[src/rtl/hsid_pkg.sv]
// ---------------------------------------------------------------------------
// hsid_pkg
// Shared types and constants for the HSID divider arbiter slice.
//   hsid_div_arb_state_t : arbiter FSM states
//   HSID_DIV_ARB_NUM_REQ : default requester count
//   HSID_HSP_LIBRARY_WIDTH : default HSP reference tag width
//   hsid_idx_width()     : index width for an N-entry one-hot (min 1 bit)
// ---------------------------------------------------------------------------
package hsid_pkg;

  localparam int HSID_DIV_ARB_NUM_REQ   = 4;
  localparam int HSID_HSP_LIBRARY_WIDTH = 8;

  typedef enum logic [2:0] {
    HDA_IDLE,
    HDA_ISSUE,
    HDA_WAIT,
    HDA_RESP,
    HDA_FLUSH
  } hsid_div_arb_state_t;

  function automatic int hsid_idx_width(input int n);
    return (n > 1) ? $clog2(n) : 1;
  endfunction

endpackage

[src/rtl/hsid_rr_arbiter.sv]
// ---------------------------------------------------------------------------
// hsid_rr_arbiter
// Combinational round-robin arbiter. The search starts at ptr_i+1 (wrapping),
// so the requester granted last has the lowest priority next time.
// Ports:
//   req_i   [N]  request vector
//   ptr_i   [IW] index of the most recently granted requester
//   en_i         grant enable; when low no grant is produced
//   grant_o [N]  one-hot (or zero) grant
//   idx_o   [IW] index of the granted requester (0 when no grant)
//   valid_o      any grant present
// ---------------------------------------------------------------------------
module hsid_rr_arbiter
  import hsid_pkg::*;
#(
  parameter  int N  = 4,
  localparam int IW = hsid_idx_width(N)
) (
  input  logic [N-1:0]  req_i,
  input  logic [IW-1:0] ptr_i,
  input  logic          en_i,
  output logic [N-1:0]  grant_o,
  output logic [IW-1:0] idx_o,
  output logic          valid_o
);

  logic [N-1:0]  hi_mask;
  logic [N-1:0]  req_hi;
  logic [N-1:0]  pick_src;
  logic [N-1:0]  pick_lsb;
  logic [IW-1:0] idx_chain [N+1];

  // Requesters strictly above the pointer take precedence; if none of them
  // is asking, the search wraps to the lowest index overall.
  for (genvar gi = 0; gi < N; gi++) begin : g_mask
    assign hi_mask[gi] = (IW'(gi) > ptr_i);
  end

  assign req_hi   = req_i & hi_mask;
  assign pick_src = (|req_hi) ? req_hi : req_i;
  // Isolate the lowest set bit.
  assign pick_lsb = pick_src & (~pick_src + N'(1));
  assign grant_o  = en_i ? pick_lsb : '0;
  assign valid_o  = |grant_o;

  // One-hot to index encoder built as an OR chain.
  assign idx_chain[0] = '0;
  for (genvar gi = 0; gi < N; gi++) begin : g_enc
    assign idx_chain[gi+1] = idx_chain[gi] | (grant_o[gi] ? IW'(gi) : '0);
  end
  assign idx_o = idx_chain[N];

endmodule

[src/rtl/hsid_div_arbiter.sv]
// ---------------------------------------------------------------------------
// hsid_div_arbiter
// Shares one hsid_divider among NUM_REQ requesters. One operation is in
// flight at a time: grant -> div_start pulse -> wait div_done -> hold the
// tagged result on a valid/ready response channel.
// Optional watchdog: define HSID_DIV_ARB_TIMEOUT_EN to bound WAIT at
// TIMEOUT_CYCLES; an expired wait returns an all-ones, overflow-flagged
// response with resp_timeout_o=1 and then flushes the divider.
// Ports:
//   clk, rst (async, active high), clear_i (synchronous abort)
//   req_valid_i/req_ready_o     per-requester handshake
//   req_dividend_i/divisor_i/of_i/hsp_ref_i  packed per-requester operands
//   resp_valid_o/resp_ready_i   response handshake
//   resp_id_o, resp_quotient_o, resp_remainder_o, resp_overflow_o,
//   resp_hsp_ref_o, resp_timeout_o  response payload
//   div_*_o / div_*_i           divider interface
//   busy_o                      FSM not idle
// ---------------------------------------------------------------------------
module hsid_div_arbiter
  import hsid_pkg::*;
#(
  parameter  int NUM_REQ           = HSID_DIV_ARB_NUM_REQ,
  parameter  int K                 = 32,
  parameter  int HSP_LIBRARY_WIDTH = HSID_HSP_LIBRARY_WIDTH,
  parameter  int TIMEOUT_CYCLES    = 2*K+8,
  localparam int IW                = hsid_idx_width(NUM_REQ)
) (
  input  logic                           clk,
  input  logic                           rst,
  input  logic                           clear_i,
  input  logic [NUM_REQ-1:0]             req_valid_i,
  output logic [NUM_REQ-1:0]             req_ready_o,
  input  logic [NUM_REQ*2*K-1:0]         req_dividend_i,
  input  logic [NUM_REQ*K-1:0]           req_divisor_i,
  input  logic [NUM_REQ-1:0]             req_of_i,
  input  logic [NUM_REQ*HSP_LIBRARY_WIDTH-1:0] req_hsp_ref_i,
  output logic                           resp_valid_o,
  input  logic                           resp_ready_i,
  output logic [IW-1:0]                  resp_id_o,
  output logic [K-1:0]                   resp_quotient_o,
  output logic [K-1:0]                   resp_remainder_o,
  output logic                           resp_overflow_o,
  output logic [HSP_LIBRARY_WIDTH-1:0]   resp_hsp_ref_o,
  output logic                           resp_timeout_o,
  output logic                           div_start_o,
  output logic                           div_clear_o,
  output logic [2*K-1:0]                 div_dividend_o,
  output logic [K-1:0]                   div_divisor_o,
  output logic                           div_of_o,
  output logic [HSP_LIBRARY_WIDTH-1:0]   div_hsp_ref_o,
  input  logic                           div_ready_i,
  input  logic                           div_done_i,
  input  logic                           div_overflow_i,
  input  logic [K-1:0]                   div_quotient_i,
  input  logic [K-1:0]                   div_remainder_i,
  input  logic [HSP_LIBRARY_WIDTH-1:0]   div_hsp_ref_out_i,
  output logic                           busy_o
);

  localparam int HW = HSP_LIBRARY_WIDTH;

  hsid_div_arb_state_t state_q;
  logic [IW-1:0]  ptr_q;
  logic [IW-1:0]  id_q;
  logic [2*K-1:0] dividend_q;
  logic [K-1:0]   divisor_q;
  logic           of_q;
  logic [HW-1:0]  hsp_q;
  logic           div_start_q;
  logic           div_clear_q;
  logic           resp_valid_q;
  logic [K-1:0]   resp_quot_q;
  logic [K-1:0]   resp_rem_q;
  logic           resp_ovf_q;
  logic [HW-1:0]  resp_hsp_q;

`ifdef HSID_DIV_ARB_TIMEOUT_EN
  localparam int CW = $clog2(TIMEOUT_CYCLES + 1);
  logic [CW-1:0]  wd_cnt_q;
  logic           resp_timeout_q;
`endif

  // ---- grant -------------------------------------------------------------
  logic [NUM_REQ-1:0] grant;
  logic [IW-1:0]      grant_idx;
  logic               grant_valid;
  logic               arb_en;

  // Grants only when the divider can take a new operation and no abort is
  // pending this cycle.
  assign arb_en = (state_q == HDA_IDLE) && div_ready_i && !clear_i;

  hsid_rr_arbiter #(.N(NUM_REQ)) u_rr (
    .req_i   (req_valid_i),
    .ptr_i   (ptr_q),
    .en_i    (arb_en),
    .grant_o (grant),
    .idx_o   (grant_idx),
    .valid_o (grant_valid)
  );

  assign req_ready_o = grant;

  // ---- operand select (AND-OR mux keyed by the one-hot grant) ------------
  logic [2*K-1:0] dvd_chain [NUM_REQ+1];
  logic [K-1:0]   dvs_chain [NUM_REQ+1];
  logic           of_chain  [NUM_REQ+1];
  logic [HW-1:0]  hsp_chain [NUM_REQ+1];

  assign dvd_chain[0] = '0;
  assign dvs_chain[0] = '0;
  assign of_chain[0]  = 1'b0;
  assign hsp_chain[0] = '0;

  for (genvar gi = 0; gi < NUM_REQ; gi++) begin : g_sel
    assign dvd_chain[gi+1] = dvd_chain[gi] |
                             ({(2*K){grant[gi]}} & req_dividend_i[gi*2*K +: 2*K]);
    assign dvs_chain[gi+1] = dvs_chain[gi] |
                             ({K{grant[gi]}} & req_divisor_i[gi*K +: K]);
    assign of_chain[gi+1]  = of_chain[gi] | (grant[gi] & req_of_i[gi]);
    assign hsp_chain[gi+1] = hsp_chain[gi] |
                             ({HW{grant[gi]}} & req_hsp_ref_i[gi*HW +: HW]);
  end

  // ---- control FSM -------------------------------------------------------
  always_ff @(posedge clk or posedge rst) begin
    if (rst) begin
      state_q      <= HDA_IDLE;
      ptr_q        <= IW'(NUM_REQ - 1);
      id_q         <= '0;
      dividend_q   <= '0;
      divisor_q    <= '0;
      of_q         <= 1'b0;
      hsp_q        <= '0;
      div_start_q  <= 1'b0;
      div_clear_q  <= 1'b0;
      resp_valid_q <= 1'b0;
      resp_quot_q  <= '0;
      resp_rem_q   <= '0;
      resp_ovf_q   <= 1'b0;
      resp_hsp_q   <= '0;
`ifdef HSID_DIV_ARB_TIMEOUT_EN
      wd_cnt_q       <= '0;
      resp_timeout_q <= 1'b0;
`endif
    end else begin
      div_start_q <= 1'b0;
      div_clear_q <= 1'b0;
      if (clear_i) begin
        // Abort wins over everything, including a coincident div_done.
        div_clear_q  <= 1'b1;
        resp_valid_q <= 1'b0;
        state_q      <= HDA_FLUSH;
      end else begin
        case (state_q)
          HDA_IDLE: begin
            if (grant_valid) begin
              dividend_q  <= dvd_chain[NUM_REQ];
              divisor_q   <= dvs_chain[NUM_REQ];
              of_q        <= of_chain[NUM_REQ];
              hsp_q       <= hsp_chain[NUM_REQ];
              id_q        <= grant_idx;
              ptr_q       <= grant_idx;
              div_start_q <= 1'b1;
              state_q     <= HDA_ISSUE;
            end
          end
          HDA_ISSUE: begin
`ifdef HSID_DIV_ARB_TIMEOUT_EN
            wd_cnt_q <= '0;
`endif
            state_q <= HDA_WAIT;
          end
          HDA_WAIT: begin
            if (div_done_i) begin
              resp_quot_q  <= div_quotient_i;
              resp_rem_q   <= div_remainder_i;
              resp_ovf_q   <= div_overflow_i;
              resp_hsp_q   <= div_hsp_ref_out_i;
              resp_valid_q <= 1'b1;
`ifdef HSID_DIV_ARB_TIMEOUT_EN
              resp_timeout_q <= 1'b0;
`endif
              state_q      <= HDA_RESP;
            end
`ifdef HSID_DIV_ARB_TIMEOUT_EN
            else if (wd_cnt_q == CW'(TIMEOUT_CYCLES - 1)) begin
              // Divider is stuck: abort it and report a poisoned result
              // carrying the request's own tag.
              div_clear_q    <= 1'b1;
              resp_quot_q    <= '1;
              resp_rem_q     <= '1;
              resp_ovf_q     <= 1'b1;
              resp_hsp_q     <= hsp_q;
              resp_timeout_q <= 1'b1;
              resp_valid_q   <= 1'b1;
              state_q        <= HDA_RESP;
            end else begin
              wd_cnt_q <= wd_cnt_q + CW'(1);
            end
`endif
          end
          HDA_RESP: begin
            if (resp_ready_i) begin
              resp_valid_q <= 1'b0;
`ifdef HSID_DIV_ARB_TIMEOUT_EN
              state_q <= resp_timeout_q ? HDA_FLUSH : HDA_IDLE;
`else
              state_q <= HDA_IDLE;
`endif
            end
          end
          HDA_FLUSH: begin
            if (div_ready_i) begin
              state_q <= HDA_IDLE;
            end
          end
          default: state_q <= HDA_IDLE;
        endcase
      end
    end
  end

  // ---- outputs -----------------------------------------------------------
  assign div_start_o      = div_start_q;
  assign div_clear_o      = div_clear_q;
  assign div_dividend_o   = dividend_q;
  assign div_divisor_o    = divisor_q;
  assign div_of_o         = of_q;
  assign div_hsp_ref_o    = hsp_q;
  assign resp_valid_o     = resp_valid_q;
  assign resp_id_o        = id_q;
  assign resp_quotient_o  = resp_quot_q;
  assign resp_remainder_o = resp_rem_q;
  assign resp_overflow_o  = resp_ovf_q;
  assign resp_hsp_ref_o   = resp_hsp_q;
`ifdef HSID_DIV_ARB_TIMEOUT_EN
  assign resp_timeout_o   = resp_timeout_q;
`else
  assign resp_timeout_o   = 1'b0;
`endif
  assign busy_o           = (state_q != HDA_IDLE);

endmodule
[config.mk]
export PLATFORM = asap7
export DESIGN_NAME = hsid_div_arbiter
export DESIGN_NICKNAME = d
export VERILOG_FILES = /design/src/rtl/hsid_pkg.sv /design/src/rtl/hsid_rr_arbiter.sv /design/src/rtl/hsid_div_arbiter.sv
export SDC_FILE = /design/constraint.sdc
export NUM_CORES = 1
export LEC_CHECK = 0
export ABC_AREA = 1
export BUFFER_PORTS_ARGS = -buffer_cell BUFx2_ASAP7_75t_R
export CAP_MARGIN = 20
export CORE_MARGIN = 2.5
export CORE_UTILIZATION = 45
export CORNER = TC
export DETAILED_ROUTE_END_ITERATION = 6
export PLACE_DENSITY = 0.83
export SLEW_MARGIN = 0
export SYNTH_ARGS = -nofsm -noshare
export SYNTH_HDL_FRONTEND = slang
export SYNTH_SLANG_ARGS = --single-unit
export TNS_END_PERCENT = 20
[constraint.sdc]
# times in ps, capacitances in fF
create_clock -name clk -period 655 [get_ports clk]
set_input_delay 32.75 -clock clk [delete_from_list [all_inputs] [get_ports clk]]
set_output_delay 32.75 -clock clk [all_outputs]
set_load 5 [all_outputs]
[asap7_excerpts/config.mk]
# Excerpt of asap7/config.mk
# The design's config.mk overrides what is set with ?=.
export DONT_USE_CELLS          = *x1p*_ASAP7* *xp*_ASAP7*
export DONT_USE_CELLS          += SDF* ICG*
export PLACE_DENSITY ?= 0.60
export MIN_ROUTING_LAYER       ?= M2
export MIN_CLK_ROUTING_LAYER   ?= M4
export MAX_ROUTING_LAYER       ?= M7
[asap7_excerpts/tech.lef]
# Excerpt of asap7/lef/asap7_tech_1x_201209.lef
LAYER M1
  TYPE ROUTING ;
  DIRECTION VERTICAL ;
  PITCH 0.036 ;
  WIDTH 0.018 ;
END M1
LAYER M2
  TYPE ROUTING ;
  DIRECTION HORIZONTAL ;
  WIDTH 0.018 ;
  PITCH 0.045 0.036 ;
END M2
LAYER M3
  TYPE ROUTING ;
  DIRECTION VERTICAL ;
  PITCH 0.036 ;
  WIDTH 0.018 ;
END M3
LAYER M4
  TYPE ROUTING ;
  DIRECTION HORIZONTAL ;
  PITCH 0.048 ;
  WIDTH 0.024 ;
END M4
LAYER M5
  TYPE ROUTING ;
  DIRECTION VERTICAL ;
  PITCH 0.048 ;
  WIDTH 0.024 ;
END M5
LAYER M6
  TYPE ROUTING ;
  DIRECTION HORIZONTAL ;
  PITCH 0.064 ;
  WIDTH 0.032 ;
END M6
LAYER M7
  TYPE ROUTING ;
  DIRECTION VERTICAL ;
  PITCH 0.064 ;
  WIDTH 0.032 ;
  TYPE ROUTING ;
  DIRECTION VERTICAL ;
END M7
# Excerpt of asap7/lef/asap7sc7p5t_28_R_1x_220121a.lef
SITE asap7sc7p5t
  CLASS CORE ;
  SIZE 0.054 BY 0.270 ;
END asap7sc7p5t
[asap7_excerpts/setRC.tcl]
# Excerpt of asap7/setRC.tcl
# Resistance in kohm and capacitance in fF, per um of wire. Final timing uses extracted values instead.
set_layer_rc -layer M2 -resistance 4.62311E-02 -capacitance 1.84542E-01
set_layer_rc -layer M3 -resistance 3.63251E-02 -capacitance 1.53955E-01
set_layer_rc -layer M4 -resistance 2.03083E-02 -capacitance 1.89434E-01
set_layer_rc -layer M5 -resistance 1.93005E-02 -capacitance 1.71593E-01
set_layer_rc -layer M6 -resistance 1.18619E-02 -capacitance 1.76146E-01
set_layer_rc -layer M7 -resistance 1.25311E-02 -capacitance 1.47030E-01
set_wire_rc -signal -resistance 3.23151E-02 -capacitance 1.73323E-01
set_wire_rc -clock -resistance 5.13971E-02 -capacitance 1.44549E-01
[asap7_excerpts/cells.lib]
/* Parts of the Liberty data used for synthesis and timing (excerpt, values as in the source). It
   holds, for a selection of cell families, the type with the most instances after synthesis of the
   first run. Some cells of the worst setup path after layout of the first run are included. Some of
   that path's arcs have their delay table, with only the index points near the path's slews and
   loads. Of an arc's conditions, only those that set its delay on the path are kept. The other
   tables are samples, cut to their first index points. Units and nominal conditions, the same in
   each file, are given once. Everything else is left out. */
/* asap7/lib/NLDM/asap7sc7p5t_AO_RVT_TT_nldm_211120.lib.gz */
library (asap7sc7p5t_AO_RVT_TT_nldm_211120) {
  delay_model : table_lookup;
  capacitive_load_unit (1,ff);
  leakage_power_unit : "1pW";
  time_unit : "1ps";
  voltage_unit : "1V";
  nom_temperature : 25;
  nom_voltage : 0.7;
  operating_conditions (PVT_0P7V_25C) {
    process : 1;
    temperature : 25;
    voltage : 0.7;
  }
  lu_table_template (delay_template_7x7_x1) {
    variable_1 : input_net_transition;
    variable_2 : total_output_net_capacitance;
  }
  cell (AOI21x1_ASAP7_75t_R) {
    area : 0.11664;
    pin (Y) {
      direction : output;
      function : "(!A1 * !B) + (!A2 * !B)";
      max_capacitance : 23.04;
      timing () {
        related_pin : "B";
        timing_sense : negative_unate;
        timing_type : combinational;
        when : "(A1 * !A2)";
        cell_fall (delay_template_7x7_x1) {
          index_1 ("40, 80");
          index_2 ("0.72, 1.44, 2.88");
          values ( \
            "14.1958, 17.6991, 23.159", \
            "18.7919, 23.5678, 31.1132" \
          );
        }
      }
    }
    pin (A1) {
      direction : input;
      capacitance : 1.11252;
    }
    pin (A2) {
      direction : input;
      capacitance : 0.963289;
    }
    pin (B) {
      direction : input;
      capacitance : 1.13437;
    }
  }
}
/* asap7/lib/NLDM/asap7sc7p5t_INVBUF_RVT_TT_nldm_220122.lib.gz */
library (asap7sc7p5t_INVBUF_RVT_TT_nldm_211120) {
  lu_table_template (delay_template_7x7_x1) {
    variable_1 : input_net_transition;
    variable_2 : total_output_net_capacitance;
  }
  cell (BUFx2_ASAP7_75t_R) {
    area : 0.0729;
    pin (Y) {
      direction : output;
      function : "A";
      max_capacitance : 92.16;
      timing () {
        related_pin : "A";
        timing_sense : positive_unate;
        timing_type : combinational;
        cell_fall (delay_template_7x7_x1) {
          index_1 ("10, 20, 40, 80, 160");
          index_2 ("1.44, 2.88");
          values ( \
            "20.1543, 23.2247", \
            "23.8343, 26.8191", \
            "30.2713, 33.4216", \
            "39.1506, 42.5447", \
            "51.4428, 55.2048" \
          );
        }
      }
    }
    pin (A) {
      direction : input;
      capacitance : 0.534279;
    }
  }
  cell (INVx1_ASAP7_75t_R) {
    area : 0.04374;
    leakage_power () {
      value : 51.1588;
    }
    pin (Y) {
      direction : output;
      function : "!A";
      max_capacitance : 46.08;
    }
    pin (A) {
      direction : input;
      capacitance : 0.619928;
    }
  }
}
/* asap7/lib/NLDM/asap7sc7p5t_OA_RVT_TT_nldm_211120.lib.gz */
library (asap7sc7p5t_OA_RVT_TT_nldm_211120) {
  lu_table_template (delay_template_7x7_x1) {
    variable_1 : input_net_transition;
    variable_2 : total_output_net_capacitance;
  }
  cell (OAI22x1_ASAP7_75t_R) {
    area : 0.1458;
    pin (Y) {
      direction : output;
      function : "(!A1 * !A2) + (!B1 * !B2)";
      max_capacitance : 46.08;
      timing () {
        related_pin : "A1";
        timing_sense : negative_unate;
        timing_type : combinational;
        when : "(!A2 * B1 * !B2)";
        cell_fall (delay_template_7x7_x1) {
          index_1 ("160, 320");
          index_2 ("0.72, 1.44, 2.88");
          values ( \
            "30.658, 36.2672, 45.714", \
            "39.564, 47.1051, 59.9111" \
          );
        }
      }
    }
    pin (A1) {
      direction : input;
      capacitance : 1.07027;
    }
    pin (A2) {
      direction : input;
      capacitance : 1.2082;
    }
    pin (B1) {
      direction : input;
      capacitance : 0.978748;
    }
    pin (B2) {
      direction : input;
      capacitance : 1.12179;
    }
  }
}
/* asap7/lib/NLDM/asap7sc7p5t_SEQ_RVT_TT_nldm_220123.lib */
library (asap7sc7p5t_SEQ_RVT_TT_nldm_220123) {
  lu_table_template (delay_template_7x7) {
    variable_1 : input_net_transition;
    variable_2 : total_output_net_capacitance;
  }
  power_lut_template (passive_power_template_7x1) {
    variable_1 : input_transition_time;
  }
  cell (DFFASRHQNx1_ASAP7_75t_R) {
    area : 0.37908;
    leakage_power () {
      value : 288.555;
    }
    pin (QN) {
      direction : output;
      function : "IQN";
      max_capacitance : 46.08;
      timing () {
        related_pin : "CLK";
        timing_sense : non_unate;
        timing_type : rising_edge;
        cell_fall (delay_template_7x7) {
          index_1 ("10, 20, 40");
          index_2 ("2.88, 5.76, 11.52");
          values ( \
            "68.9454, 82.3745, 103.994", \
            "72.3062, 85.7377, 107.359", \
            "77.9739, 91.4094, 113.046" \
          );
        }
      }
    }
    pin (CLK) {
      direction : input;
      capacitance : 0.462899;
      internal_power () {
        when : "(!D * !RESETN * !SETN * !QN)";
        rise_power (passive_power_template_7x1) {
          index_1 ("5, 10");
          values ( \
            "0.267014, 0.264108" \
          );
        }
      }
    }
    pin (D) {
      direction : input;
      capacitance : 0.561679;
    }
    pin (RESETN) {
      direction : input;
      capacitance : 0.73979;
    }
    pin (SETN) {
      direction : input;
      capacitance : 1.07945;
    }
    ff (IQN,IQNN) {
      clear : "!SETN";
      clocked_on : "CLK";
      next_state : "!D";
      preset : "!RESETN";
    }
  }
}
/* asap7/lib/NLDM/asap7sc7p5t_SIMPLE_RVT_TT_nldm_211120.lib.gz */
library (asap7sc7p5t_SIMPLE_RVT_TT_nldm_211120) {
  lu_table_template (delay_template_7x7_x1) {
    variable_1 : input_net_transition;
    variable_2 : total_output_net_capacitance;
  }
  power_lut_template (power_template_7x7_x1) {
    variable_1 : input_transition_time;
    variable_2 : total_output_net_capacitance;
  }
  cell (AND2x2_ASAP7_75t_R) {
    area : 0.08748;
    pin (Y) {
      direction : output;
      function : "(A * B)";
      max_capacitance : 92.16;
      timing () {
        related_pin : "A";
        timing_sense : positive_unate;
        timing_type : combinational;
        cell_fall (delay_template_7x7_x1) {
          index_1 ("40, 80");
          index_2 ("2.88, 5.76");
          values ( \
            "35.2617, 40.5906", \
            "45.4473, 51.0381" \
          );
        }
      }
    }
    pin (A) {
      direction : input;
      capacitance : 0.483326;
    }
    pin (B) {
      direction : input;
      capacitance : 0.526322;
    }
  }
  cell (AND3x1_ASAP7_75t_R) {
    area : 0.08748;
    leakage_power () {
      value : 100.76;
    }
    pin (Y) {
      direction : output;
      function : "(A * B * C)";
      max_capacitance : 46.08;
    }
    pin (A) {
      direction : input;
      capacitance : 0.589755;
    }
    pin (B) {
      direction : input;
      capacitance : 0.553015;
    }
    pin (C) {
      direction : input;
      capacitance : 0.55229;
    }
  }
  cell (NAND3x1_ASAP7_75t_R) {
    area : 0.16038;
    pin (Y) {
      direction : output;
      function : "(!A) + (!B) + (!C)";
      max_capacitance : 46.08;
      timing () {
        related_pin : "B";
        timing_sense : negative_unate;
        timing_type : combinational;
        cell_rise (delay_template_7x7_x1) {
          index_1 ("10, 20, 40");
          index_2 ("2.88, 5.76, 11.52");
          values ( \
            "22.8846, 34.4441, 57.318", \
            "26.4551, 37.9972, 61.0096", \
            "33.9196, 45.5237, 68.3281" \
          );
        }
      }
    }
    pin (A) {
      direction : input;
      capacitance : 1.29358;
    }
    pin (B) {
      direction : input;
      capacitance : 1.26033;
    }
    pin (C) {
      direction : input;
      capacitance : 1.208;
    }
  }
  cell (NOR2x1_ASAP7_75t_R) {
    area : 0.08748;
    leakage_power () {
      value : 82.0628;
    }
    pin (Y) {
      direction : output;
      function : "(!A * !B)";
      max_capacitance : 46.08;
      timing () {
        related_pin : "B";
        timing_sense : negative_unate;
        timing_type : combinational;
        cell_rise (delay_template_7x7_x1) {
          index_1 ("5, 10, 20");
          index_2 ("0.72, 1.44");
          values ( \
            "8.21993, 11.1629", \
            "9.71345, 12.7294", \
            "12.2779, 15.8252" \
          );
        }
      }
      internal_power () {
        related_pin : "B";
        rise_power (power_template_7x7_x1) {
          index_1 ("5, 10, 20");
          index_2 ("0.72, 1.44");
          values ( \
            "0.228081, 0.232551", \
            "0.22085, 0.227728", \
            "0.215885, 0.21955" \
          );
        }
      }
    }
    pin (A) {
      direction : input;
      capacitance : 1.00136;
    }
    pin (B) {
      direction : input;
      capacitance : 1.01718;
    }
  }
}
== Cells and area after synthesis of the first run, for the excerpt's cell types ==
{| class="wikitable"
|+ Instances and area
! cell !! count !! area of all instances (um2)
|-
| INVx1 || 412 || 18.021
|-
| NOR2x1 || 322 || 28.169
|-
| DFFASRHQNx1 || 188 || 71.267
|-
| AND3x1 || 179 || 15.659
|-
| AND2x2 || 109 || 9.535
|-
| AOI21x1 || 107 || 12.480
|-
| OAI22x1 || 105 || 15.309
|-
| BUFx2 || 94 || 6.853
|-
| NAND3x1 || 4 || 0.642
|-
| other types (14) || 111 || 10.162
|-
| total || 1631 || 188.097
|}

== Worst setup path after layout of the first run, arc by arc ==
Extracted parasitics: loads include the wires, and delays are computed at the effective capacitance, not at the whole load.

* Kind: register to register
* Clock arrival at the launching flip-flop: 89.1 ps

{| class="wikitable"
|+ Arcs
! cell !! arc !! edges !! input wire delay (ps) !! slew at the input (ps) !! load (fF) !! arc delay (ps)
|-
| DFFASRHQNx1 || CLK -> QN || rise -> fall || 0.0 || 16.6 || 3.99 || 76.2
|-
| AND2x2 || A -> Y || fall -> fall || 0.3 || 46.9 || 5.08 || 41.0
|-
| NAND3x1 || B -> Y || fall -> rise || 0.3 || 23.4 || 3.75 || 30.8
|-
| AOI21x1 || B -> Y || rise -> fall || 1.1 || 46.1 || 2.03 || 20.9
|-
| BUFx3 || A -> Y || fall -> fall || 0.1 || 23.7 || 31.77 || 54.1
|-
| NAND3x1 || A -> Y || fall -> rise || 0.7 || 83.9 || 1.93 || 36.7
|-
| BUFx3 || A -> Y || rise -> rise || 0.1 || 39.6 || 71.64 || 100.9
|-
| OAI22x1 || A1 -> Y || rise -> fall || 48.6 || 276.5 || 0.67 || 36.7
|-
| BUFx2 || A -> Y || fall -> fall || 0.1 || 47.5 || 1.15 || 31.3
|-
| NOR2x1 || B -> Y || fall -> rise || 0.1 || 10.0 || 0.99 || 10.8
|-
| BUFx2 || A -> Y || rise -> rise || 0.1 || 13.7 || 1.22 || 19.6
|-
| AOI21x1 || A2 -> Y || rise -> fall || 0.1 || 9.7 || 0.59 || 8.6
|-
| BUFx2 || A -> Y || fall -> fall || 0.0 || 14.9 || 0.66 || 20.3
|}

* Arrival time: 628.5 ps
* Data required time: 736.3 ps
* Slack: 107.8 ps

==> flow_summary.json, run 1 <==
{
  "post_cts_resized": 0,
  "crit_slowest_cell": "BUFx3",
  "hp-start": "req_dividend_i[165]",
  "htree_levels": 4,
  "vdd_drop_max_mv": 2.14,
  "drcViolationCount": 0,
  "rows": 74,
  "wl_mm": 9.80,
  "first_global_vias": 20035,
  "cts-root-buf": "BUFx4",
  "wl_per_cell_um": 2.91,
  "leakagePower_nw": 256,
  "wl_m2_mm": 2.24,
  "clkSlewWorstSetupHoldPaths_ps": 21,
  "avgSynthCellArea_sq_um": 0.115,
  "fin_ws_ps": 108,
  "worstSetupEndpointType": "register",
  "diodes": 0,
  "core_region_area_sq_um": 407,
  "grt_max_degree": 108,
  "power.density_nw_per_um2": 6090,
  "worst_pin_slew_ps": 278,
  "r2r-start": "state_q[1]",
  "die-area_sq_um": 647,
  "first_iter_violations": 614,
  "slew_viol_final": 0,
  "synth_top_area_share_pct": 37.9,
  "m4WireLength_mm": 2.23,
  "rrSetupSlack_ps": 108,
  "final-hold-violation-count": 0,
  "synthTopCellsByCount": "INVx1 (412), NOR2x1 (322), DFFASRHQNx1 (188), AND3x1 (179), AND2x2 (109)",
  "skew_ps": 5.34,
  "place_area_sq_um": 245,
  "hold_class": "primary input to register",
  "fill_cells": 1281,
  "yosys.area.top_type": "DFFASRHQNx1",
  "portBuffers": 690,
  "crit_type": "register to register",
  "async_flop_share_pct": 100,
  "vias": 23331,
  "ys_seq_area_share_pct": 37.9,
  "hold_end": "div_dividend_o[37]",
  "hpwlAfterDp_mm": 6.00,
  "status": "finished clean",
  "layout.cells.non_filler": 3367,
  "startpoint_type": "register",
  "tritoncts.num_buffers": 17,
  "post-synth-top-count-cell": "INVx1",
  "dieHeight_um": 25.4,
  "yosys_warnings": 1,
  "cp_num_buf_inv": 5,
  "grt_setup_unrepaired": "no",
  "cp.arrival_ps": 628,
  "nets": 3710,
  "cp_cell_sequence": "AND2x2, NAND3x1, AOI21x1, BUFx3, NAND3x1, BUFx3, OAI22x1, BUFx2, NOR2x1, BUFx2, AOI21x1, BUFx2",
  "track_usage_pct": 15.2,
  "synthCells": 1631,
  "routabilityCongestion": 0.606,
  "finalSetupViolations": 0,
  "r2r-end": "div_divisor_o[28]",
  "crit_required_ps": 736,
  "tns_ps": 0,
  "boundaryPins": 692,
  "layout_min_cycle_time_ps": 547,
  "max_slew_margin_pct": 13.2,
  "min_path_cells": 5,
  "syn-cell-area_sq_um": 188,
  "critPathMaxStageDelay_ps": 101,
  "synth.area.top_cells": "DFFASRHQNx1 (38%), NOR2x1 (15%), INVx1 (9.6%)",
  "r2r_cells": 12,
  "drive_gt1_share_pct": 50.3,
  "ys_ff_latch": 188,
  "m3_length_mm": 4.24,
  "grt_pass1_wl_mm": 12.0,
  "clock-sinks": 188,
  "cts_buffer_depth": 2,
  "ys.flop_type": "DFFASRHQNx1",
  "crit_family": "buffers and inverters",
  "chipWidth_um": 25.4,
  "utilization_pct": 75.2,
  "fin_crit_sh_pct": 83.5,
  "firstDrtPassIters": 4,
  "cpMostUsedCell": "BUFx2",
  "drt-vias-per-instance": 6.93,
  "area_delta_synth_final_pct": 62.7,
  "cts_tree": "done",
  "initial_core_util_pct": 46.2,
  "ys_types": 23,
  "max_freq_mhz": 1830,
  "cap_violations": 0,
  "final_area_sq_um": 306,
  "placed_cells": 2571,
  "antenna_left": 0,
  "cp_max_fo": 51,
  "place_ws_ps": 187,
  "grt-ovfl-total": 0,
  "insertion_delay_ps": 89
}
sequential cells by signal (all words and copies together) (netlist names), 3 cells and up:
| name | flops |
|---|---|
| resp_remainder_o | 32 |
| state_q | 3 |
| resp_hsp_ref_o | 8 |
| div_hsp_ref_o | 8 |
| resp_quotient_o | 32 |
| div_dividend_o | 64 |
| div_divisor_o | 32 |
how the worst max path moves through the flow:
stage	start	to	slack, ps	cells past startpoint
2_1_floorplan	rst	ptr_q[0]	263	1
3_3_place_gp	state_q[2]	div_divisor_o[29]	190	10
3_5_place_dp	state_q[2]	div_divisor_o[11]	187	10
4_1_cts	state_q[2]	req_ready_o[3]	110	8
5_1_grt	state_q[2]	req_ready_o[1]	89	9
6_report	state_q[1]	div_divisor_o[28]	108	12
metal layers:
layer / track usage (%) / part of all wire [%]
M7: 0 / 0.082
M6: 0.121 / 0.12
M5: 9.83 / 11
M4: 11.7 / 23
M3: 27.6 / 43
M2: 26.8 / 23
report_power, final:
part           total [mW]  leakage, nW  switching, mW  internal, mW
clock network       0.273         7.19          0.132         0.141
registers           0.515         31.1         0.0456         0.469
logic                1.08          218          0.662         0.414
final cells by class:
cell class / instances / area, sq um / area share [%]
Clock inverter: 7 / 0.656 / 0.214
Tap cell: 148 / 4.32 / 1.41
Inverter: 413 / 18.2 / 5.95
Multi-Input combinational cell: 927 / 91.0 / 29.7
Sequential cell: 188 / 71.3 / 23.3
Timing Repair Buffer: 1471 / 108 / 35.3
Clock buffer: 24 / 4.37 / 1.43
Tie cell: 189 / 8.27 / 2.70
metrics by stage:
| step | hold slack (ps) | total power [mW] |
|---|---|---|
| 2_1_floorplan | 22.4 | 1.11 |
| 3_3_place_gp | 45.2 | 1.36 |
| 3_5_place_dp | 45.3 | 1.37 |
| 4_1_cts | -23.1 | 1.77 |
| 5_1_grt | -1.49 | 1.91 |
| 6_report | 3.41 | 1.86 |
cell usage in the layout (no fill, tap or decap), types with 3 or more instances in the layout:
| cell | synthesis | final |
|---|---|---|
| BUFx2 | 94 | 1458 |
| INVx1 | 412 | 407 |
| NOR2x1 | 322 | 322 |
| DFFASRHQNx1 | 188 | 188 |
| TIEHIx1 | 1 | 188 |
| AND3x1 | 179 | 179 |
| AND2x2 | 109 | 109 |
| AOI21x1 | 107 | 107 |
| OAI22x1 | 105 | 105 |
| AO21x1 | 78 | 78 |
| BUFx10 | 0 | 22 |
| NAND2x1 | 10 | 10 |
| BUFx3 | 2 | 10 |
| OAI21x1 | 8 | 8 |
| INVx2 | 1 | 5 |
| NAND3x1 | 4 | 4 |
| INVx5 | 0 | 3 |
| INVx4 | 0 | 3 |
| BUFx6f | 3 | 3 |
kinds of logic (layout without fill, tap and decap cells):
logic type      count (synthesis)  count (layout)  share of synthesized area [%]
buf+inv                       514            1915                           13.7
simple gates                  628             628                           29.4
compound gates                299             299                           19.0
flops                         188             188                           37.9
other cells                     2             189                         0.0465
tightest hold or removal path, cell delays in order:
cell and delay, ps:
BUFx2 15, AND2x2 20, NOR2x1 15, AOI21x1 10
BUFx2 17
timing repair:
item,4_1_cts,5_1_grt
hold endpoints to repair,266,113
setup buffers,0,0
hold buffers,523,242
(Power assumes the default switching activity.)
==> inputs of run 2 (changes only) <==
Settings changed: CORE_UTILIZATION 45 to 49, PLACE_DENSITY 0.83 to 0.86.
Clock period 655 ps to 535 ps, I/O delays scaled along.
==> run 2 against run 1 <==
Net effect: the run now ends with hold timing unresolved; design area up 0.82%; first-iteration DRC count up 19%; final cell count up 0.36%; largest power group unchanged.
==> flow_summary.json, run 2 (synthesis gave the netlist of run 1 again) <==
{
  "finalSetupViolations": 0,
  "r2r-start": "state_q[2]",
  "crit_type": "register to output port",
  "fill_cells": 1026,
  "drcViolationCount": 0,
  "worst_pin_slew_ps": 303,
  "startpoint": "ptr_q[1]",
  "layout.cells.non_filler": 3379,
  "fin_crit_sh_pct": 99.1,
  "layout_min_cycle_time_ps": 530,
  "dieHeight_um": 24.6,
  "startpoint_type": "register",
  "final-hold-violation-count": 10,
  "wl_m2_mm": 2.31,
  "slew_viol_final": 0,
  "first_global_vias": 20390,
  "first_iter_violations": 729,
  "fin_ws_ps": 4.65,
  "m3_length_mm": 4.60,
  "diodes": 0,
  "portBuffers": 690,
  "holdWs_ps": -8.54,
  "grt-ovfl-total": 0,
  "worstSetupEndpointType": "output port",
  "hpwlAfterDp_mm": 6.09,
  "grt_pass1_wl_mm": 12.5,
  "boundaryPins": 692,
  "gr-usage-m3_pct": 31.6,
  "place_ws_ps": 96.0,
  "failed_checks": "hold timing",
  "wl_per_cell_um": 3.05,
  "max_freq_mhz": 1890,
  "utilization_pct": 82.3,
  "leakagePower_nw": 259,
  "m4WireLength_mm": 2.28,
  "use_m2_pct": 29.3,
  "track_usage_pct": 16.8,
  "cap_violations": 0,
  "grt_max_degree": 107,
  "status": "complete, but fails checks",
  "hold_class": "primary input to asynchronous set/reset pin",
  "htree_levels": 4,
  "wl_mm": 10.3,
  "skew_ps": 6.80,
  "drive_gt1_share_pct": 50.6,
  "layout_commonest_cell": "BUFx2",
  "cts-root-buf": "BUFx4",
  "m4_usage_pct": 12.3,
  "nets": 3727,
  "cp.arrival_ps": 504,
  "antenna_left": 0,
  "routabilityCongestion": 0.628,
  "die-area_sq_um": 605,
  "crit_required_ps": 508,
  "clock-sinks": 188,
  "cts_tree": "done",
  "vias": 24270,
  "cts_buffer_depth": 2,
  "largest_register_ffs": 64,
  "firstDrtPassIters": 6,
  "vdd_drop_max_mv": 3.81,
  "finalPower_mw": 2.31,
  "layout_common_cells": "BUFx2 (1462), INVx1 (407), NOR2x1 (322)",
  "chipWidth_um": 24.6,
  "placed_cells": 2576,
  "power.density_nw_per_um2": 7500,
  "max_slew_margin_pct": 5.18,
  "area_delta_synth_final_pct": 64.0,
  "cp_max_fo": 59,
  "tritoncts.num_buffers": 17,
  "grt_busiest_layer": "M3",
  "core_region_area_sq_um": 375,
  "insertion_delay_ps": 88,
  "clkSlewWorstSetupHoldPaths_ps": 20,
  "initial_core_util_pct": 50.2,
  "drt-vias-per-instance": 7.18,
  "rows": 71
}
-- run 2: cell count changes in the layout (fill, tap and decap cells not counted) --
cell and delta:
CKINVDCx5p33 +3, BUFx4 +1, BUFx3 +8, NAND2x2 +1, NAND2x1 -1, BUFx2 +4, CKINVDCx6p67 +2, BUFx10 -2
BUFx6f +2
-- run 2: timing repair --
action | CTS | global route
setup buffers | 0 | 1
endpoints found under the setup margin | 0 | 1
hold buffers | 522 | 248
hold endpoints to repair | 280 | 158
resized for setup | 0 | 2
-- run 2: metrics by stage --
| step | setup TNS, ps | instance area [sq um] |
|---|---|---|
| detailed placement | 0 | 246 |
| floorplan | 0 | 196 |
| global placement | 0 | 246 |
| finish | 0 | 309 |
| global route | -72.6 | 309 |
| CTS | 0 | 290 |
-- run 2: per-layer routing --
metal,share of wire (%),up-vias
M1,-,7976
M7,0.019,-
M2,22,11807
M4,22,712
M6,0.078,2
M5,11,18
M3,45,3755
-- run 2: final cells by class --
type                       count  area, sq um  area share, %
multi-input combinational    927         91.0           29.5
inverter                     413         18.2           5.90
tap                          142         4.14           1.34
clock buffer                  20         3.69           1.20
sequential                   188         71.3           23.1
clock inverter                12         2.32          0.751
timing repair buffer        1488          110           35.5
tie                          189         8.27           2.68
-- run 2: power breakdown --
group | leakage (nW) | total, mW | switching [mW] | internal (mW)
clock | 6.98 | 0.336 | 0.182 | 0.155
sequential | 31.1 | 0.636 | 0.0620 | 0.574
combinational | 221 | 1.34 | 0.831 | 0.510
total | 259 | 2.31 | 1.07 | 1.24
-- run 2: worst paths after layout --
check	end	slack [ps]	cells past startpoint
min in group clk	div_dividend_o[31]	3	5
setup reg to reg	div_divisor_o[8]	7	11
setup / recovery	req_ready_o[1]	5	9
hold / removal	resp_remainder_o[10]	-9	4
max in group asynchronous	resp_quotient_o[10]	325	5
hold reg to reg	ptr_q[0]	65	1
-- run 2: critical path: stages, from the launching register on --
cell and delay (ps):
DFFASRHQNx1 80, NAND2x1 32, NOR2x1 18, AOI21x1 25, INVx1 18, BUFx4 54, NAND2x2 34, BUFx10 41
INVx1 23, BUFx2 35
==> inputs of run 3 (changes only) <==
Settings changed: BUFFER_PORTS_ARGS -buffer_cell BUFx2_ASAP7_75t_R to -buffer_cell BUFx4_ASAP7_75t_R, SKIP_CTS_REPAIR_TIMING set to 1.
==> run 3 against run 2 <==
Net effect: the flow still finishes with violations (hold timing); non-clock buffer count decreased by 253; core utilization up 0.12 points; register-to-register slack improved by 17 ps; largest power group unchanged.
==> flow_summary.json, run 3 (synthesis gave the netlist of run 1 again) <==
{
  "crit_slowest_cell": "DFFASRHQNx1",
  "holdWs_ps": -1.61,
  "r2r_cells": 12,
  "fill_cells": 1300,
  "layout_commonest_cell": "BUFx4",
  "largest_register_ffs": 64,
  "tritoncts.num_buffers": 17,
  "power_frac_seq_pct": 26.7,
  "first_iter_violations": 486,
  "multi_input_area_sq_um": 91.0,
  "diodes": 0,
  "max_freq_mhz": 1950,
  "worst_pin_slew_ps": 239,
  "critPathMaxStageDelay_ps": 80,
  "max_slew_margin_pct": 25.2,
  "tns_ps": 0,
  "cp_cell_sequence": "NAND2x1, NOR2x1, AOI21x1, INVx1, BUFx3, NAND2x1, BUFx6f, INVx1, BUFx4",
  "crit_type": "register to output port",
  "initial_core_util_pct": 50.2,
  "cts-root-buf": "BUFx4",
  "status": "complete, but fails checks",
  "skew_ps": 5.17,
  "power.density_nw_per_um2": 7580,
  "power_frac_clock_pct": 13.8,
  "core_region_area_sq_um": 375,
  "cp.arrival_ps": 485,
  "area_delta_synth_final_pct": 64.3,
  "grt-ovfl-total": 0,
  "grt_setup_unrepaired": "no",
  "grt_pass1_wl_mm": 10.6,
  "wl_mm": 8.91,
  "failed_checks": "hold timing",
  "vdd_drop_max_mv": 3.37,
  "p_int_mw": 1.35,
  "worstSetupEndpointType": "output port",
  "final-hold-violation-count": 2,
  "track_usage_pct": 14.5,
  "power_switching_share_pct": 42.4,
  "vias": 21128,
  "htree_levels": 4,
  "portBuffers": 690,
  "hpwlAfterDp_mm": 6.29,
  "hold_class": "primary input to register",
  "cts_buffer_depth": 2,
  "cp_max_fo": 36,
  "clock-sinks": 188,
  "wl_per_cell_um": 2.85,
  "seqCellArea_sq_um": 71.3,
  "nets": 3474,
  "first_global_vias": 16337,
  "routabilityCongestion": 0.608,
  "switchingPower_mw": 0.992,
  "min_path_cells": 6,
  "layout_common_cells": "BUFx4 (691), BUFx2 (522), INVx1 (407)",
  "startpoint_type": "register",
  "chipWidth_um": 24.6,
  "die-area_sq_um": 605,
  "clkSlewWorstSetupHoldPaths_ps": 19,
  "insertion_delay_ps": 87,
  "place_area_sq_um": 266,
  "leakagePower_nw": 272,
  "grt_max_degree": 119,
  "fin_crit_sh_pct": 95.6,
  "cap_violations": 0,
  "dieHeight_um": 24.6,
  "drive_gt1_share_pct": 46.4,
  "utilization_pct": 82.5,
  "antenna_left": 0,
  "drcViolationCount": 0,
  "layout_min_cycle_time_ps": 512,
  "pwr-share-comb_pct": 59.5,
  "boundaryPins": 692,
  "cts_tree": "done",
  "slew_viol_final": 0,
  "crit_required_ps": 508,
  "final_area_sq_um": 309,
  "rows": 71,
  "drt-vias-per-instance": 6.77,
  "finalSetupViolations": 0,
  "firstDrtPassIters": 6
}
==> run 3: worst max-delay path, delay by kind of cell (launching register included) <==
kind                   cells  cell delay, ps
and+or+nand+nor            3              87
buffers and inverters      5             162
AOI/OAI and AO/OA          1              25
DFF                        1              80
==> run 3: area by class of cell <==
type | instances | share of cell area (%)
flip-flops and latches | 188 | 23.1
well taps | 142 | 1.34
repair buffers | 1235 | 36.1
tie cells | 189 | 2.68
clock buffers | 21 | 1.29
multi-input cells | 927 | 29.4
inverters | 413 | 5.89
clock inverters | 8 | 0.245
==> run 3: worst paths after layout <==
check / start / endpoint / slack, ps
min in group asynchronous: rst / resp_hsp_ref_o[2] / 7
worst min-delay path: req_dividend_i[209] / div_dividend_o[17] / -2
max in group asynchronous: rst / ptr_q[0] / 358
worst max-delay path: ptr_q[1] / req_ready_o[1] / 23
worst min register to register: ptr_q[0] / ptr_q[0] / 64
worst max register to register: state_q[2] / div_dividend_o[62] / 24
==> run 3: power by group through the flow <==
| stage | Clock, mW | Combinational, mW | Sequential, mW |
|---|---|---|---|
| after global routing | 0.334 | 1.44 | 0.630 |
| after CTS | 0.319 | 1.19 | 0.622 |
| after floorplan | 0 | 0.728 | 0.625 |
| after detailed placement | 0 | 1.18 | 0.631 |
| final | 0.323 | 1.39 | 0.624 |
| after global placement | 0 | 1.18 | 0.628 |
==> run 3: routing by layer <==
layer,vias up,share of wire [%],GRT usage (%),wire (um)
M1,7467,-,-,-
M2,10546,25,25.7,2190
M3,2541,43,22.5,3800
M4,554,22,13.3,1940
M5,14,11,11.5,943
M6,6,0.24,0.437,21
M7,-,0.21,0.359,19
==> run 3: per-stage QoR <==
step / hold WS [ps] / power, mW / cells / setup slack (ps)
2_1_floorplan: 16.4 / 1.35 / 1818 / 149
3_3_place_gp: 44.4 / 1.80 / 2572 / 92.3
3_5_place_dp: 45.0 / 1.81 / 2572 / 82.1
4_1_cts: -51.3 / 2.13 / 2601 / 39.1
5_1_grt: -3.88 / 2.41 / 3123 / 6.29
6_report: -1.61 / 2.34 / 3123 / 23.5
